Note: the PDK is modified. The flow below ran on IHP SG13G2 with a modified .lib file, in which the cells' delays, pin capacitances and power were randomly rescaled. The results are therefore not those of the original IHP SG13G2. The other PDK files (.lef, .gds, wire RC) are unchanged.

<file path="src/rtl/msrh_snoop_unit.sv">
// Snoop unit: resolves one L2 snoop into a line response by probing L1D (with
// conflict retries) and, when MSRH_SNOOP_STQ_MERGE_EN is defined, the store queue.

package msrh_conf_pkg;
    localparam int DCACHE_DATA_W = 128;
endpackage

package msrh_lsu_pkg;
    typedef enum logic [1:0] {
        STATUS_NONE         = 2'd0,
        STATUS_HIT          = 2'd1,
        STATUS_MISS         = 2'd2,
        STATUS_L1D_CONFLICT = 2'd3
    } status_t;
endpackage

module msrh_snoop_unit
    import msrh_lsu_pkg::*;
#(
    parameter int PADDR_W         = 56,
    parameter int DCACHE_DATA_W   = msrh_conf_pkg::DCACHE_DATA_W,
    parameter int DCACHE_DATA_B_W = DCACHE_DATA_W / 8,
    parameter int MAX_RETRY       = 3
) (
    input  logic                       i_clk,
    input  logic                       i_reset_n,

    input  logic                       i_snoop_req_valid,
    output logic                       o_snoop_req_ready,
    input  logic [PADDR_W-1:0]         i_snoop_req_paddr,

    output logic                       o_l1d_req_s0_valid,
    output logic [PADDR_W-1:0]         o_l1d_req_s0_paddr,
    input  logic                       i_l1d_resp_s1_valid,
    input  status_t                    i_l1d_resp_s1_status,
    input  logic [DCACHE_DATA_W-1:0]   i_l1d_resp_s1_data,

    output logic                       o_stq_req_s0_valid,
    output logic [PADDR_W-1:0]         o_stq_req_s0_paddr,
    input  logic                       i_stq_resp_s1_valid,
    input  logic [DCACHE_DATA_B_W-1:0] i_stq_resp_s1_be,
    input  logic [DCACHE_DATA_W-1:0]   i_stq_resp_s1_data,

    output logic                       o_snoop_resp_valid,
    input  logic                       i_snoop_resp_ready,
    output status_t                    o_snoop_resp_status,
    output logic [DCACHE_DATA_B_W-1:0] o_snoop_resp_be,
    output logic [DCACHE_DATA_W-1:0]   o_snoop_resp_data
);

    localparam int RTY_W = $clog2(MAX_RETRY + 1);
    localparam logic [PADDR_W-1:0] LINE_MASK = PADDR_W'(DCACHE_DATA_B_W - 1);

    typedef enum logic [1:0] {IDLE, REQ, WAIT, RESP} state_t;

    state_t                     state_q, state_d;
    logic [PADDR_W-1:0]         paddr_q, paddr_d;
    logic                       l1d_done_q, l1d_done_d;
    logic                       stq_done_q, stq_done_d;
    logic [RTY_W-1:0]           retry_q, retry_d;
    logic                       cache_hit_q, cache_hit_d;
    logic [DCACHE_DATA_W-1:0]   cache_data_q, cache_data_d;
    logic [DCACHE_DATA_B_W-1:0] stq_be_q, stq_be_d;
    logic [DCACHE_DATA_W-1:0]   stq_data_q, stq_data_d;
    status_t                    status_q, status_d;
    logic                       wait_first_q, wait_first_d;
    logic                       l1d_req_q, l1d_req_d;
    logic                       stq_req_q, stq_req_d;
    logic                       stq_cap;
    logic [DCACHE_DATA_W-1:0]   merged_data;

`ifdef MSRH_SNOOP_STQ_MERGE_EN
    localparam bit STQ_EN = 1'b1;
    // The STQ answer may land during a conflict re-issue, so REQ also captures.
    assign stq_cap = i_stq_resp_s1_valid & ~stq_done_q &
                     ((state_q == REQ) | (state_q == WAIT));
`else
    localparam bit STQ_EN = 1'b0;
    logic unused_stq;
    assign unused_stq = ^{i_stq_resp_s1_valid, i_stq_resp_s1_be, i_stq_resp_s1_data};
    assign stq_cap    = 1'b0;
`endif

    always_comb begin
        state_d      = state_q;
        paddr_d      = paddr_q;
        l1d_done_d   = l1d_done_q;
        stq_done_d   = stq_done_q;
        retry_d      = retry_q;
        cache_hit_d  = cache_hit_q;
        cache_data_d = cache_data_q;
        stq_be_d     = stq_be_q;
        stq_data_d   = stq_data_q;
        status_d     = status_q;
        wait_first_d = 1'b0;
        l1d_req_d    = 1'b0;
        stq_req_d    = 1'b0;

        if (stq_cap) begin
            stq_be_d   = i_stq_resp_s1_be;
            stq_data_d = i_stq_resp_s1_data;
            stq_done_d = 1'b1;
        end

        unique case (state_q)
            IDLE: begin
                if (i_snoop_req_valid) begin
                    paddr_d      = i_snoop_req_paddr & ~LINE_MASK;
                    l1d_done_d   = 1'b0;
                    stq_done_d   = ~STQ_EN;
                    retry_d      = '0;
                    cache_hit_d  = 1'b0;
                    cache_data_d = '0;
                    stq_be_d     = '0;
                    stq_data_d   = '0;
                    status_d     = STATUS_NONE;
                    l1d_req_d    = 1'b1;
                    stq_req_d    = STQ_EN;
                    state_d      = REQ;
                end
            end
            REQ: begin
                wait_first_d = 1'b1;
                state_d      = WAIT;
            end
            WAIT: begin
                // L1D answers exactly one cycle after s0; later pulses are strays.
                if (wait_first_q && i_l1d_resp_s1_valid) begin
                    case (i_l1d_resp_s1_status)
                        STATUS_HIT: begin
                            cache_hit_d  = 1'b1;
                            cache_data_d = i_l1d_resp_s1_data;
                            l1d_done_d   = 1'b1;
                            status_d     = STATUS_HIT;
                        end
                        STATUS_MISS: begin
                            l1d_done_d = 1'b1;
                            status_d   = STATUS_MISS;
                        end
                        STATUS_L1D_CONFLICT: begin
                            if (retry_q < RTY_W'(MAX_RETRY)) begin
                                retry_d   = retry_q + RTY_W'(1);
                                l1d_req_d = 1'b1;
                                state_d   = REQ;
                            end else begin
                                l1d_done_d = 1'b1;
                                status_d   = STATUS_L1D_CONFLICT;
                            end
                        end
                        default: ;
                    endcase
                end
                if (l1d_done_d && stq_done_d) begin
                    state_d = RESP;
                end
            end
            RESP: begin
                if (i_snoop_resp_ready) begin
                    state_d = IDLE;
                end
            end
            default: state_d = IDLE;
        endcase
    end

    always_ff @(posedge i_clk or negedge i_reset_n) begin
        if (!i_reset_n) begin
            state_q      <= IDLE;
            paddr_q      <= '0;
            l1d_done_q   <= 1'b0;
            stq_done_q   <= 1'b0;
            retry_q      <= '0;
            cache_hit_q  <= 1'b0;
            cache_data_q <= '0;
            stq_be_q     <= '0;
            stq_data_q   <= '0;
            status_q     <= STATUS_NONE;
            wait_first_q <= 1'b0;
            l1d_req_q    <= 1'b0;
            stq_req_q    <= 1'b0;
        end else begin
            state_q      <= state_d;
            paddr_q      <= paddr_d;
            l1d_done_q   <= l1d_done_d;
            stq_done_q   <= stq_done_d;
            retry_q      <= retry_d;
            cache_hit_q  <= cache_hit_d;
            cache_data_q <= cache_data_d;
            stq_be_q     <= stq_be_d;
            stq_data_q   <= stq_data_d;
            status_q     <= status_d;
            wait_first_q <= wait_first_d;
            l1d_req_q    <= l1d_req_d;
            stq_req_q    <= stq_req_d;
        end
    end

    // Store bytes win over cache bytes; uncovered bytes read as zero.
    always_comb begin
        merged_data = '0;
        for (int b = 0; b < DCACHE_DATA_B_W; b++) begin
            if (stq_be_q[b]) begin
                merged_data[b*8 +: 8] = stq_data_q[b*8 +: 8];
            end else if (cache_hit_q) begin
                merged_data[b*8 +: 8] = cache_data_q[b*8 +: 8];
            end
        end
    end

    assign o_snoop_req_ready   = (state_q == IDLE);
    assign o_l1d_req_s0_valid  = l1d_req_q;
    assign o_l1d_req_s0_paddr  = paddr_q;
    assign o_stq_req_s0_valid  = stq_req_q;
    assign o_stq_req_s0_paddr  = paddr_q;
    assign o_snoop_resp_valid  = (state_q == RESP);
    assign o_snoop_resp_status = status_q;
    assign o_snoop_resp_be     = {DCACHE_DATA_B_W{cache_hit_q}} | stq_be_q;
    assign o_snoop_resp_data   = merged_data;

endmodule

</file>
<file path="config.mk">
export PLATFORM = ihp-sg13g2
export DESIGN_NAME = msrh_snoop_unit
export DESIGN_NICKNAME = d
export VERILOG_FILES = /design/src/rtl/msrh_snoop_unit.sv
export SDC_FILE = /design/constraint.sdc
export NUM_CORES = 1
export LEC_CHECK = 0
export BUFFER_PORTS_ARGS = -buffer_cell sg13g2_buf_2
export CORE_MARGIN = 20
export CORE_UTILIZATION = 45
export DETAILED_ROUTE_END_ITERATION = 16
export GPL_TIMING_DRIVEN = 0
export LIB_FILES = /design/modified/sg13g2_stdcell_typ_1p20V_25C.lib
export PLACE_DENSITY = 0.88
export SLEW_MARGIN = 20
export SYNTH_ARGS = -nofsm -noshare
export SYNTH_HDL_FRONTEND = slang
export SYNTH_SLANG_ARGS = --single-unit
export TNS_END_PERCENT = 1
</file>
<file path="constraint.sdc">
create_clock -name i_clk -period 1.25 [get_ports i_clk]
set_input_delay 0.125 -clock i_clk [delete_from_list [all_inputs] [get_ports i_clk]]
set_output_delay 0.125 -clock i_clk [all_outputs]
set_load 0.02 [all_outputs]
</file>
<file path="ihp-sg13g2_excerpts/config.mk">
# From ihp-sg13g2/config.mk (excerpt)
# A value set with ?= is a default, which the design's own settings replace.
export DONT_USE_CELLS += \
sg13g2_lgcp_1 \
sg13g2_sighold \
sg13g2_slgcp_1 \
sg13g2_dfrbp_2
export IO_PLACER_V ?= Metal2
export IO_PLACER_H ?= Metal3
export MIN_ROUTING_LAYER    ?= Metal2
export MAX_ROUTING_LAYER    ?= Metal5
</file>
<file path="ihp-sg13g2_excerpts/tech.lef">
# From ihp-sg13g2/lef/sg13g2_tech.lef (excerpt)
LAYER Metal1
  TYPE ROUTING ;
  DIRECTION HORIZONTAL ;
  PITCH 0.42 ;
  WIDTH 0.16 ;
END Metal1
LAYER Metal2
  TYPE ROUTING ;
  DIRECTION VERTICAL ;
  PITCH 0.48 ;
  WIDTH 0.20 ;
END Metal2
LAYER Metal3
  TYPE ROUTING ;
  DIRECTION HORIZONTAL ;
  PITCH 0.42 ;
  WIDTH 0.20 ;
END Metal3
LAYER Metal4
  TYPE ROUTING ;
  DIRECTION VERTICAL ;
  PITCH 0.48 ;
  WIDTH 0.20 ;
END Metal4
LAYER Metal5
  TYPE ROUTING ;
  DIRECTION HORIZONTAL ;
  PITCH 0.42 ;
  WIDTH 0.20 ;
END Metal5
# From ihp-sg13g2/lef/sg13g2_stdcell.lef (excerpt)
SITE CoreSite
  CLASS CORE ;
  SIZE 0.48 BY 3.78 ;
END CoreSite
</file>
<file path="ihp-sg13g2_excerpts/setRC.tcl">
# From ihp-sg13g2/setRC.tcl (excerpt)
# kohm/um and pF/um, for estimates until the routed wires are extracted.
set_layer_rc -layer Metal2 -resistance 2.53519E-03 -capacitance 1.69121E-04
set_layer_rc -layer Metal3 -resistance 1.54329E-03 -capacitance 1.82832E-04
set_layer_rc -layer Metal4 -resistance 6.31424E-04 -capacitance 1.66454E-04
set_layer_rc -layer Metal5 -resistance 6.84051E-04 -capacitance 8.57431E-05
set_wire_rc -signal -resistance 2.07259E-03 -capacitance 1.73072E-04
set_wire_rc -clock -resistance 2.48603E-03 -capacitance 1.44812E-04
</file>
<file path="ihp-sg13g2_excerpts/modified/cells.lib">
/* Modified .lib (not the original IHP SG13G2 values) */
/* Excerpt of the modified library that the flow read. It holds, for a selection of cell families,
   the type with the most total area after synthesis (run 1). It also covers part of the worst setup
   path after synthesis (run 1). Delay tables are given for some arcs of that path, cut to the rows
   and columns near its slews and loads. Where several tables fit an arc's edges, the slowest sets
   its delay; tables that set no delay on this path are left out. The other tables are samples, cut
   to their first index points. Other cells, attributes and tables are omitted. */
/* /design/modified/sg13g2_stdcell_typ_1p20V_25C.lib (modified) */
library (sg13g2_stdcell_typ_1p20V_25C) {
  delay_model : table_lookup;
  capacitive_load_unit (1,pf);
  leakage_power_unit : "1pW";
  time_unit : "1ns";
  voltage_unit : "1V";
  nom_voltage : 1.2;
  power_lut_template (POWER_7x7ds1) {
    variable_1 : input_transition_time;
    variable_2 : total_output_net_capacitance;
  }
  lu_table_template (TIMING_DELAY_7x7ds1) {
    variable_1 : input_net_transition;
    variable_2 : total_output_net_capacitance;
  }
  power_lut_template (passive_POWER_7x1ds1) {
    variable_1 : input_transition_time;
  }
  cell (sg13g2_a21o_1) {
    area : 12.7008;
    cell_leakage_power : 161.462;
    pin (X) {
      direction : "output";
      function : "((A1*A2)+B1)";
      max_capacitance : 0.3;
      timing () {
        related_pin : "B1";
        timing_sense : positive_unate;
        timing_type : combinational;
        when : "(A1 * !A2)";
        cell_fall (TIMING_DELAY_7x7ds1) {
          index_1 ("0.0186, 0.0966");
          index_2 ("0.001, 0.0234");
          values ( \
            "0.0811262, 0.139278", \
            "0.110295, 0.168782" \
          );
        }
      }
      internal_power () {
        related_pin : "B1";
        rise_power (POWER_7x7ds1) {
          index_1 ("0.0186, 0.0966");
          index_2 ("0.001, 0.0234");
          values ( \
            "0.00657108, 0.00700861", \
            "0.00619676, 0.00656808" \
          );
        }
      }
    }
    pin (A1) {
      direction : "input";
      capacitance : 0.00201101;
      rise_capacitance : 0.00200539;
      fall_capacitance : 0.00201664;
    }
    pin (A2) {
      direction : "input";
      capacitance : 0.00207743;
      rise_capacitance : 0.00211003;
      fall_capacitance : 0.00204483;
    }
    pin (B1) {
      direction : "input";
      capacitance : 0.00194741;
      rise_capacitance : 0.00199501;
      fall_capacitance : 0.00189981;
    }
  }
  cell (sg13g2_and2_1) {
    area : 9.072;
    cell_leakage_power : 123.849;
    pin (X) {
      direction : "output";
      function : "(A*B)";
      max_capacitance : 0.3;
      timing () {
        related_pin : "A";
        timing_sense : positive_unate;
        timing_type : combinational;
        cell_rise (TIMING_DELAY_7x7ds1) {
          index_1 ("0.0186, 0.0966");
          index_2 ("0.001, 0.0234");
          values ( \
            "0.0543639, 0.110767", \
            "0.0807595, 0.137961" \
          );
        }
      }
      internal_power () {
        related_pin : "B";
        rise_power (POWER_7x7ds1) {
          index_1 ("0.0186, 0.0966, 0.174");
          index_2 ("0.001, 0.0234, 0.039");
          values ( \
            "0.00921768, 0.00969244, 0.00969521", \
            "0.00892687, 0.00935186, 0.0094655", \
            "0.0088739, 0.00922816, 0.00926917" \
          );
        }
      }
    }
    pin (A) {
      direction : "input";
      capacitance : 0.00195777;
      rise_capacitance : 0.00195916;
      fall_capacitance : 0.00195637;
    }
    pin (B) {
      direction : "input";
      capacitance : 0.00195281;
      rise_capacitance : 0.00199391;
      fall_capacitance : 0.00191171;
    }
  }
  cell (sg13g2_buf_1) {
    area : 7.2576;
    cell_leakage_power : 123.555;
    pin (X) {
      direction : "output";
      function : "A";
      max_capacitance : 0.3;
    }
    pin (A) {
      direction : "input";
      capacitance : 0.00190125;
      rise_capacitance : 0.00192589;
      fall_capacitance : 0.0018766;
    }
  }
  cell (sg13g2_buf_16) {
    area : 45.36;
    pin (X) {
      direction : "output";
      function : "A";
      max_capacitance : 4.8;
      timing () {
        related_pin : "A";
        timing_sense : positive_unate;
        timing_type : combinational;
        cell_rise (TIMING_DELAY_7x7ds1) {
          index_1 ("0.0186, 0.0966, 0.174");
          index_2 ("0.001, 0.3744");
          values ( \
            "0.0649247, 0.150733", \
            "0.108588, 0.19578", \
            "0.13691, 0.226441" \
          );
        }
      }
    }
    pin (A) {
      direction : "input";
      capacitance : 0.0143219;
      rise_capacitance : 0.0145621;
      fall_capacitance : 0.0140818;
    }
  }
  cell (sg13g2_dfrbpq_1) {
    area : 48.9888;
    cell_leakage_power : 556.462;
    pin (Q) {
      direction : "output";
      function : "IQ";
      max_capacitance : 0.3;
      timing () {
        related_pin : "CLK";
        timing_sense : non_unate;
        timing_type : rising_edge;
        cell_rise (TIMING_DELAY_7x7ds1) {
          index_1 ("0.0186, 0.0966");
          index_2 ("0.001, 0.0234");
          values ( \
            "0.176633, 0.250358", \
            "0.219088, 0.293463" \
          );
        }
      }
    }
    pin (CLK) {
      direction : "input";
      capacitance : 0.00307434;
      rise_capacitance : 0.00329598;
      fall_capacitance : 0.00281577;
      internal_power () {
        rise_power (passive_POWER_7x1ds1) {
          index_1 ("0.0186, 0.0966, 0.174");
          values ( \
            "0.0127038, 0.0122596, 0.0122899" \
          );
        }
      }
    }
    pin (D) {
      direction : "input";
      capacitance : 0.00157578;
      rise_capacitance : 0.00156458;
      fall_capacitance : 0.00158699;
    }
    pin (RESET_B) {
      direction : "input";
      capacitance : 0.00564619;
      rise_capacitance : 0.00565721;
      fall_capacitance : 0.005637;
    }
    ff (IQ,IQN) {
      clear : "RESET_B'";
      clocked_on : "CLK";
      next_state : "D";
    }
  }
  cell (sg13g2_inv_1) {
    area : 5.4432;
    cell_leakage_power : 57.3329;
    pin (Y) {
      direction : "output";
      function : "!(A)";
      max_capacitance : 0.3;
      timing () {
        related_pin : "A";
        timing_sense : negative_unate;
        timing_type : combinational;
        cell_rise (TIMING_DELAY_7x7ds1) {
          index_1 ("0.0186, 0.0966, 0.174");
          index_2 ("0.001, 0.0234");
          values ( \
            "0.0228268, 0.0942356", \
            "0.0442151, 0.141391", \
            "0.0548998, 0.178743" \
          );
        }
      }
    }
    pin (A) {
      direction : "input";
      capacitance : 0.00220794;
      rise_capacitance : 0.00224778;
      fall_capacitance : 0.0021681;
    }
  }
  cell (sg13g2_mux2_1) {
    area : 18.144;
    cell_leakage_power : 283.29;
    pin (X) {
      direction : "output";
      function : "(!S*A0)+(S*A1)";
      max_capacitance : 0.3;
      timing () {
        related_pin : "A0";
        timing_sense : positive_unate;
        timing_type : combinational;
        cell_rise (TIMING_DELAY_7x7ds1) {
          index_1 ("0.0186, 0.0966, 0.174");
          index_2 ("0.001, 0.0234, 0.039");
          values ( \
            "0.0653205, 0.123709, 0.160411", \
            "0.0946831, 0.153347, 0.190128", \
            "0.114664, 0.174066, 0.210966" \
          );
        }
      }
    }
    pin (A0) {
      direction : "input";
      capacitance : 0.00236347;
      rise_capacitance : 0.00239956;
      fall_capacitance : 0.00232737;
    }
    pin (A1) {
      direction : "input";
      capacitance : 0.00245192;
      rise_capacitance : 0.00248787;
      fall_capacitance : 0.00241597;
    }
    pin (S) {
      direction : "input";
      capacitance : 0.00429276;
      rise_capacitance : 0.0043321;
      fall_capacitance : 0.00425343;
    }
  }
  cell (sg13g2_nand2b_1) {
    area : 9.072;
    cell_leakage_power : 105.467;
    pin (Y) {
      direction : "output";
      function : "!(!A_N*B)";
      max_capacitance : 0.3;
    }
    pin (A_N) {
      direction : "input";
      capacitance : 0.00224218;
      rise_capacitance : 0.0022721;
      fall_capacitance : 0.00221226;
    }
    pin (B) {
      direction : "input";
      capacitance : 0.00302537;
      rise_capacitance : 0.00314371;
      fall_capacitance : 0.00290704;
    }
  }
  cell (sg13g2_nand3_1) {
    area : 9.072;
    pin (Y) {
      direction : "output";
      function : "!(A*B*C)";
      max_capacitance : 0.3;
      timing () {
        related_pin : "A";
        timing_sense : negative_unate;
        timing_type : combinational;
        cell_fall (TIMING_DELAY_7x7ds1) {
          index_1 ("0.0186, 0.0966");
          index_2 ("0.001, 0.0234");
          values ( \
            "0.0496404, 0.203675", \
            "0.0784453, 0.245302" \
          );
        }
      }
    }
    pin (A) {
      direction : "input";
      capacitance : 0.00287977;
      rise_capacitance : 0.00291574;
      fall_capacitance : 0.0028438;
    }
    pin (B) {
      direction : "input";
      capacitance : 0.00300949;
      rise_capacitance : 0.00311491;
      fall_capacitance : 0.00290407;
    }
    pin (C) {
      direction : "input";
      capacitance : 0.00297917;
      rise_capacitance : 0.00310025;
      fall_capacitance : 0.00285809;
    }
  }
  cell (sg13g2_nor2b_1) {
    area : 9.072;
    cell_leakage_power : 160.217;
    pin (Y) {
      direction : "output";
      function : "!(A+!B_N)";
      max_capacitance : 0.3;
      timing () {
        related_pin : "A";
        timing_sense : negative_unate;
        timing_type : combinational;
        cell_fall (TIMING_DELAY_7x7ds1) {
          index_1 ("0.0186, 0.0966, 0.174");
          index_2 ("0.001, 0.0234, 0.039");
          values ( \
            "0.0163987, 0.0552844, 0.0811583", \
            "0.0323094, 0.089841, 0.117962", \
            "0.040861, 0.115613, 0.14863" \
          );
        }
      }
    }
    pin (A) {
      direction : "input";
      capacitance : 0.00286501;
      rise_capacitance : 0.00293743;
      fall_capacitance : 0.00279259;
    }
    pin (B_N) {
      direction : "input";
      capacitance : 0.00222061;
      rise_capacitance : 0.00225021;
      fall_capacitance : 0.00219103;
    }
  }
  cell (sg13g2_o21ai_1) {
    area : 9.072;
    cell_leakage_power : 119.042;
    pin (Y) {
      direction : "output";
      function : "!((A1+A2)*B1)";
      max_capacitance : 0.3;
      timing () {
        related_pin : "A1";
        timing_sense : negative_unate;
        timing_type : combinational;
        cell_rise (TIMING_DELAY_7x7ds1) {
          index_1 ("0.0186, 0.0966, 0.174");
          index_2 ("0.001, 0.0234");
          values ( \
            "0.0421101, 0.140885", \
            "0.0600694, 0.1613", \
            "0.0717469, 0.178772" \
          );
        }
      }
    }
    pin (A1) {
      direction : "input";
      capacitance : 0.00310183;
      rise_capacitance : 0.00318705;
      fall_capacitance : 0.00301661;
    }
    pin (A2) {
      direction : "input";
      capacitance : 0.00307335;
      rise_capacitance : 0.00324534;
      fall_capacitance : 0.00290137;
    }
    pin (B1) {
      direction : "input";
      capacitance : 0.00295286;
      rise_capacitance : 0.00303565;
      fall_capacitance : 0.00287007;
    }
  }
  cell (sg13g2_or2_1) {
    area : 9.072;
    cell_leakage_power : 93.0649;
    pin (X) {
      direction : "output";
      function : "(A+B)";
      max_capacitance : 0.3;
      timing () {
        related_pin : "A";
        timing_sense : positive_unate;
        timing_type : combinational;
        cell_rise (TIMING_DELAY_7x7ds1) {
          index_1 ("0.0186, 0.0966");
          index_2 ("0.001, 0.0234");
          values ( \
            "0.0417114, 0.0905323", \
            "0.0692125, 0.118421" \
          );
        }
      }
    }
    pin (A) {
      direction : "input";
      capacitance : 0.00274031;
      rise_capacitance : 0.00272982;
      fall_capacitance : 0.00275079;
    }
    pin (B) {
      direction : "input";
      capacitance : 0.0025498;
      rise_capacitance : 0.00260735;
      fall_capacitance : 0.00249225;
    }
  }
  cell (sg13g2_tielo) {
    area : 7.2576;
    cell_leakage_power : 53.7986;
    pin (L_LO) {
      direction : "output";
      function : "0";
    }
  }
}
</file>
Results with the modified .lib:
Use of the excerpt's cells after synthesis (run 1)

Cells by type:

| library cell                  | count | area (um2) |
|---|---|---|
| dfrbpq_1                      | 191   | 9356.9 |
| a21o_1                        | 130   | 1651.1 |
| and2_1                        | 132   | 1197.5 |
| nor2b_1                       | 128   | 1161.2 |
| mux2_1                        | 52    | 943.5 |
| buf_1                         | 92    | 667.7 |
| o21ai_1                       | 8     | 72.6 |
| nand2b_1                      | 6     | 54.4 |
| buf_16                        | 1     | 45.4 |
| or2_1                         | 3     | 27.2 |
| inv_1                         | 4     | 21.8 |
| nand3_1                       | 2     | 18.1 |
| tielo                         | 1     | 7.3 |
| types not in the excerpt (11) | 64    | 965.3 |
| all cells                     | 814   | 16189.9 |

Cell delays on the worst setup path before layout (run 1)

OpenSTA, ideal clock, no wires.

Kind: register to register
Launch clock arrival: 0.0000 ns

Arc by arc:

| library cell | arc      | edge in and out | input slew (ns) | fanout | load (pF) | arc delay (ns) | output arrival (ns) |
|---|---|---|---|---|---|---|---|
| dfrbpq_1     | CLK -> Q | rise -> rise    | 0.0000          | 2      | 0.0096    | 0.1947         | 0.1947 |
| buf_8        | A -> X   | rise -> rise    | 0.0566          | 10     | 0.0279    | 0.0985         | 0.2932 |
| nand3_1      | A -> Y   | rise -> fall    | 0.0337          | 2      | 0.0045    | 0.0794         | 0.3726 |
| a221oi_1     | A1 -> Y  | fall -> rise    | 0.0734          | 1      | 0.0032    | 0.1322         | 0.5048 |
| buf_4        | A -> X   | rise -> rise    | 0.0996          | 3      | 0.0251    | 0.1551         | 0.6600 |
| buf_16       | A -> X   | rise -> rise    | 0.0521          | 10     | 0.0732    | 0.1004         | 0.7604 |
| buf_8        | A -> X   | rise -> rise    | 0.0387          | 10     | 0.0294    | 0.0890         | 0.8494 |
| nor2b_1      | A -> Y   | rise -> fall    | 0.0336          | 1      | 0.0019    | 0.0212         | 0.8706 |
| a21o_1       | B1 -> X  | fall -> fall    | 0.0156          | 1      | 0.0016    | 0.0815         | 0.9521 |

Data arrival time: 0.9521 ns
Required time: 1.1165 ns
Slack: 0.1644 ns

Results with the modified .lib:
==> key figures, run 1 <==
Clock tree
  – Clock transition at the registers of the reported paths: 30 ps
  – Htree depth: 5
  – Root Buffer: buf_8
  – CTS Buffer Depth: 3
  – TritonCTS clock tree: built
  – Clock Sinks: 191
  – TritonCTS Buffers: 49
  – Clock Latency Late Sink: 420 ps

Layout
  – Commonest non-fill, non-tap cell in the layout: buf_2
  – Proportion of layout cells with a drive suffix above 1: 39.7%
  – Area growth, synth to finish: 77.4%
  – Most frequent cells in the layout: buf_2 (349), buf_8 (194), dfrbpq_1 (189)
  – Nets@finish: 1920
  – Ant diodes: 0
  – Cell area after layout: 28700 µm²
  – Post-layout util: 82.0%
  – Final instance count without filler cells: 1583

Global routing
  – GRT Total Usage: 15.6%
  – GR Overflow Total: 0
  – Initial antenna violation count: 0
  – Global-route wire length before repair: 89500 µm
  – Vias in the first global route: 9914
  – Largest net degree at the start of global routing: 17

Route
  – Final ANT Viol Nets: 0
  – Final wirelength: 66800 µm
  – Vias: 9835
  – Vias per cell: 6.21
  – DRC: 0
  – 1st-iter DRT viols: 857
  – Routed length per instance: 42.2 µm
  – Pre-antenna DRT Iters: 5

Timing
  – Fmax: 0.690 GHz
  – Worst Skew: 10.3 ps
  – Post-route setup slack: -200 ps
  – Hold WS: 29.5 ps
  – Max-fanout violation count: 1
  – Final setup violation count: 235
  – Final TNS setup: -26120 ps
  – Final-report hold violation count: 0
  – Tightest Pin Transition: 339 ps
  – Slew Limit Fails: 0
  – Slew HR: 86.5%
  – Period minus WS final: 1450 ps
  – RSZ-0062 raised after global routing: yes
  – Crit share post-route: 116%

Place
  – Placed Area: 20800 µm²
  – Pre-CTS setup slack: -824 ps
  – IO Port Bufs: 439
  – DP Cell Count: 1344
  – GPL Wtd Cong: 0.654
  – DPL Wire Length: 39400 µm

Synth
  – Mapped cell area: 16200 µm²
  – Seq/Total Area, Yosys: 57.8%
  – YS warnings: 1
  – Synth area leaders: dfrbpq_1 (58%), a21o_1 (10%), and2_1 (7.4%)
  – Most area-hungry cell type in the Yosys netlist: dfrbpq_1
  – Post-synth top flop: dfrbpq_1
  – Avg Cell Area, Syn: 19.9 µm²
  – FF+latch count, synth: 191
  – Syn Inst Count: 814
  – Synth unique cells: 24
  – Top-area cell type share of the netlist area: 57.8%

Die
  – Die X: 230 µm
  – Full die area: 52800 µm²
  – IO Pins: 598
  – Starting Density: 46.2%
  – Die height: 230 µm
  – FP Rows: 49
  – N_taps: 0
  – Core area: 35000 µm²

Power
  – Maximum VDD drop: 0.0125 V
  – Leak Pwr: 871 nW
  – Power Total: 29.6 mW
  – Pwr/cell area: 1030 nW/µm²

Flow run
  – Max-Cap Viols: 0

Critical path
  – Required time worst endpoint: 1120 ps
  – CP Class: register to primary output
  – Crit path DAT: 1330 ps
  – Worst setup EP type: primary output
  – Startpoint types: register
  – Max Fanout on Critical Path: 8

Run status
  – Violated checks: fanout limit, setup timing
  – Outcome: finished, violations left

Min path
  – Worst min path class: input pin to register
## cells by family (layout without fill, tap and decap cells)
logic type,count (synthesis),count (layout),synth area share (%)
and+or+nand+nor,291,291,16.2
other,1,9,0.0448
muxes,52,52,5.83
DFF,191,191,57.8
AOI/OAI and AO/OA,145,145,11.1
buffers and inverters,134,895,9.06
## flip-flops by register name (all words and copies together) (netlist names)
name	cells
stq_done_q	1
wait_first_q	1
cache_hit_q	1
l1d_done_q	1
o_l1d_req_s0_paddr	52
state_q	2
cache_data_q	128
o_snoop_resp_status	2
o_l1d_req_s0_valid	1
retry_q	2
## routing by layer
layer / global-route usage, % / wire length [µm]
Metal5: 0.0733 / 126
Metal4: 1.31 / 4440
Metal3: 23.9 / 29000
Metal2: 38.9 / 33200
## worst paths after layout
path / from / slack [ps] / cells after the start / to
max: cache_hit_q / -200 / 7 / o_snoop_resp_data[105]
max in group asynchronous: i_reset_n / 50 / 5 / cache_data_q[110]
min reg2reg: l1d_done_q / 310 / 2 / l1d_done_q
min: i_l1d_resp_s1_status[0] / 30 / 5 / l1d_done_q
min in group asynchronous: i_reset_n / 360 / 3 / cache_data_q[48]
max reg2reg: state_q[1] / -160 / 10 / cache_data_q[89]
## where the power goes
part           internal [mW]  switching [mW]
Clock                   4.21            2.03
Sequential              12.4           0.904
Combinational           5.68            4.37
## worst max-delay path, stage by stage (launching register included)
cell and delay [ps]:
dfrbpq_2 230, buf_8 100, buf_16 80, buf_16 100
buf_8 100, buf_8 90, and2_1 100, buf_8 100
## synth_stat cells (2+ instances only)
cell type / n
nor2_1: 9
buf_1: 92
a21oi_1: 6
or2_1: 3
nor2b_1: 128
dfrbpq_1: 191
buf_8: 25
inv_1: 4
o21ai_1: 8
mux2_1: 52
a21o_1: 130
nand2b_1: 6
and2_1: 132
buf_4: 6
nand3_1: 2
nand2_1: 7
buf_2: 6
## area by class of cell
class                   count  area [µm²]
repair buffers            711       10400
flip-flops and latches    191        9360
fillers                   981        6310
multi-input cells         488        5410
plain buffers             130        1950
clock buffers              50        1520
tie cells                   9        65.3
inverters                   4        21.8
## repair_timing
| action | CTS | global route |
|---|---|---|
| endpoints found under the hold margin | 183 | 0 |
| resized for setup | 342 | 51 |
| setup endpoints to repair | 349 | 344 |
| hold buffers | 184 | 0 |
| pin swaps | 9 | 18 |
| setup buffers | 4 | 1 |
Note: power is estimated with default switching activity, not from simulation.
==> inputs of run 2 (changes only) <==
==> constraint.sdc (replaced) <==
create_clock -name i_clk -period 1.25 [get_ports i_clk]
set_input_delay 0.25 -clock i_clk [delete_from_list [all_inputs] [get_ports i_clk]]
set_output_delay 0.25 -clock i_clk [all_outputs]
set_load 0.02 [all_outputs]
Results with the modified .lib:
==> key figures, run 2 (synthesis gave the netlist of run 1 again) <==
Run status
  – Outcome: finished, violations left
  – Violated checks: fanout limit, setup timing

Route
  – 1st-iter DRT viols: 668
  – Wl on Metal2: 28300 µm
  – Pre-antenna DRT Iters: 5
  – Routed length per instance: 39.8 µm
  – DRC: 0
  – Metal4 WL: 3530 µm
  – WL Metal3: 25400 µm
  – Final ANT Viol Nets: 0
  – Vias per cell: 6.01
  – Final wirelength: 57300 µm
  – Vias: 8652

Power
  – Leak Pwr: 940 nW
  – Power Total: 28.3 mW
  – Pwr/cell area: 1100 nW/µm²
  – Maximum VDD drop: 0.0176 V

Critical path
  – CP cell instances: buf_8 > buf_16 > buf_2 > buf_16 > buf_16 > and2_1 > buf_8
  – Worst setup EP type: primary output
  – Levels on crit path: 7
  – Largest delay share family, worst path: buffers and inverters
  – Required time worst endpoint: 1000 ps
  – Critical Path Most Common Cell: buf_16
  – Startpoint types: register
  – Reg2reg path depth: 10
  – Critical path's largest stage delay: 230 ps
  – Max Fanout on Critical Path: 8
  – CP Buf/Inv Count: 6
  – Critical path's slowest cell: dfrbpq_2
  – CP Class: register to primary output
  – Crit path DAT: 1290 ps

Clock tree
  – Clock Latency Late Sink: 420 ps
  – CTS Buffer Depth: 3
  – TritonCTS Buffers: 49
  – Clock Sinks: 191
  – TritonCTS clock tree: built
  – Clock transition at the registers of the reported paths: 30 ps
  – Root Buffer: buf_8
  – Htree depth: 5

Place
  – DPL Wire Length: 39400 µm
  – Pre-CTS setup slack: -824 ps
  – IO Port Bufs: 439
  – GPL Wtd Cong: 0.654

Timing
  – Fmax: 0.648 GHz
  – Slew HR: 87.0%
  – Final setup violation count: 259
  – Period minus WS final: 1540 ps
  – Tightest Pin Transition: 327 ps
  – Final TNS setup: -47450 ps
  – Crit share post-route: 123%
  – Slew Limit Fails: 0
  – Post-route setup slack: -292 ps
  – Worst Skew: 16.4 ps
  – Max-fanout violation count: 1
  – RSZ-0062 raised after global routing: yes
  – Final-report hold violation count: 0

Die
  – N_taps: 0
  – Die X: 230 µm
  – FP Rows: 49
  – IO Pins: 598
  – Starting Density: 46.2%
  – Core area: 35000 µm²
  – Full die area: 52800 µm²
  – Die height: 230 µm

Min path
  – Worst min path class: input pin to register
  – Hold path depth: 2

Layout
  – Number of flip-flops in the largest register: 128
  – Ant diodes: 0
  – Commonest non-fill, non-tap cell in the layout: buf_2
  – Area growth, synth to finish: 59.4%
  – Nets@finish: 1776
  – Proportion of layout cells with a drive suffix above 1: 43.5%
  – Most flop-heavy register: cache_data_q
  – Most frequent cells in the layout: buf_2 (348), buf_8 (200), dfrbpq_1 (189)

Global routing
  – GRT Total Usage: 12.7%
  – Largest net degree at the start of global routing: 17
  – Initial antenna violation count: 1
  – Global-route wire length before repair: 72900 µm
  – GR Overflow Total: 0
  – Vias in the first global route: 8471

Flow run
  – Max-Cap Viols: 0
## run 2: changes by cell type in the layout (fill, tap and decap cells not counted), sizes merged
cell / change
dlygate4sd3: -141
buf: -3
## run 2: layout make-up
cell class | count | area, µm²
Buffer | 130 | 1780
Inverter | 4 | 21.8
Timing Repair Buffer | 567 | 7670
Sequential cell | 191 | 9360
Fill cell | 1264 | 9220
Multi-Input combinational cell | 488 | 5390
Tie cell | 9 | 65.3
Clock buffer | 50 | 1520
## run 2: worst register-to-register path: cells and delay by family (launching register included)
| kind | cells | stage delay [ps] |
|---|---|---|
| AOI/OAI and AO/OA | 1 | 150 |
| buffers and inverters | 7 | 780 |
| DFF | 1 | 220 |
| and+or+nand+nor | 2 | 210 |
## run 2: per-stage QoR
stage	hold slack, ps	util, %	std cells	area [µm²]
finish	26.6	73.7	1439	25800
CTS	2.15	70.8	1395	24800
global route	-4.96	73.7	1439	25800
global placement	287	57.8	1261	20200
floorplan	270	-	822	16200
detailed placement	293	59.5	1344	20800
## run 2: worst paths after layout
| check | from | to | slack (ps) |
|---|---|---|---|
| setup / recovery | cache_hit_q | o_snoop_resp_data[77] | -290 |
| hold / removal | i_snoop_req_paddr[52] | o_l1d_req_s0_paddr[52] | 30 |
| setup reg to reg | state_q[1] | cache_data_q[94] | -240 |
| hold reg to reg | l1d_done_q | l1d_done_q | 310 |
| max in group asynchronous | i_reset_n | cache_data_q[124] | 60 |
| min in group asynchronous | i_reset_n | cache_data_q[98] | 450 |
## run 2: timing repair
| action | CTS | global route |
|---|---|---|
| gates cloned | 0 | 0 |
| hold buffers | 0 | 43 |
| setup buffers | 1 | 1 |
| pin swaps | 0 | 1 |
| endpoints found under the setup margin | 373 | 349 |
| resized for setup | 312 | 41 |
| endpoints found under the hold margin | 0 | 43 |
## run 2: layer usage
metal   GRT usage [%]  share of wire, %  up-vias
Metal4          0.703               6.2        2
Metal2           30.4                49     4217
Metal5              0             0.012        -
Metal3           20.8                44      445
Metal1              -                 -     3988
## run 2: power breakdown
part	total, mW	internal, mW	switching (mW)
registers	13.2	12.4	0.804
clock network	6.18	4.21	1.96
logic	8.86	4.90	3.95
total	28.3	21.6	6.72
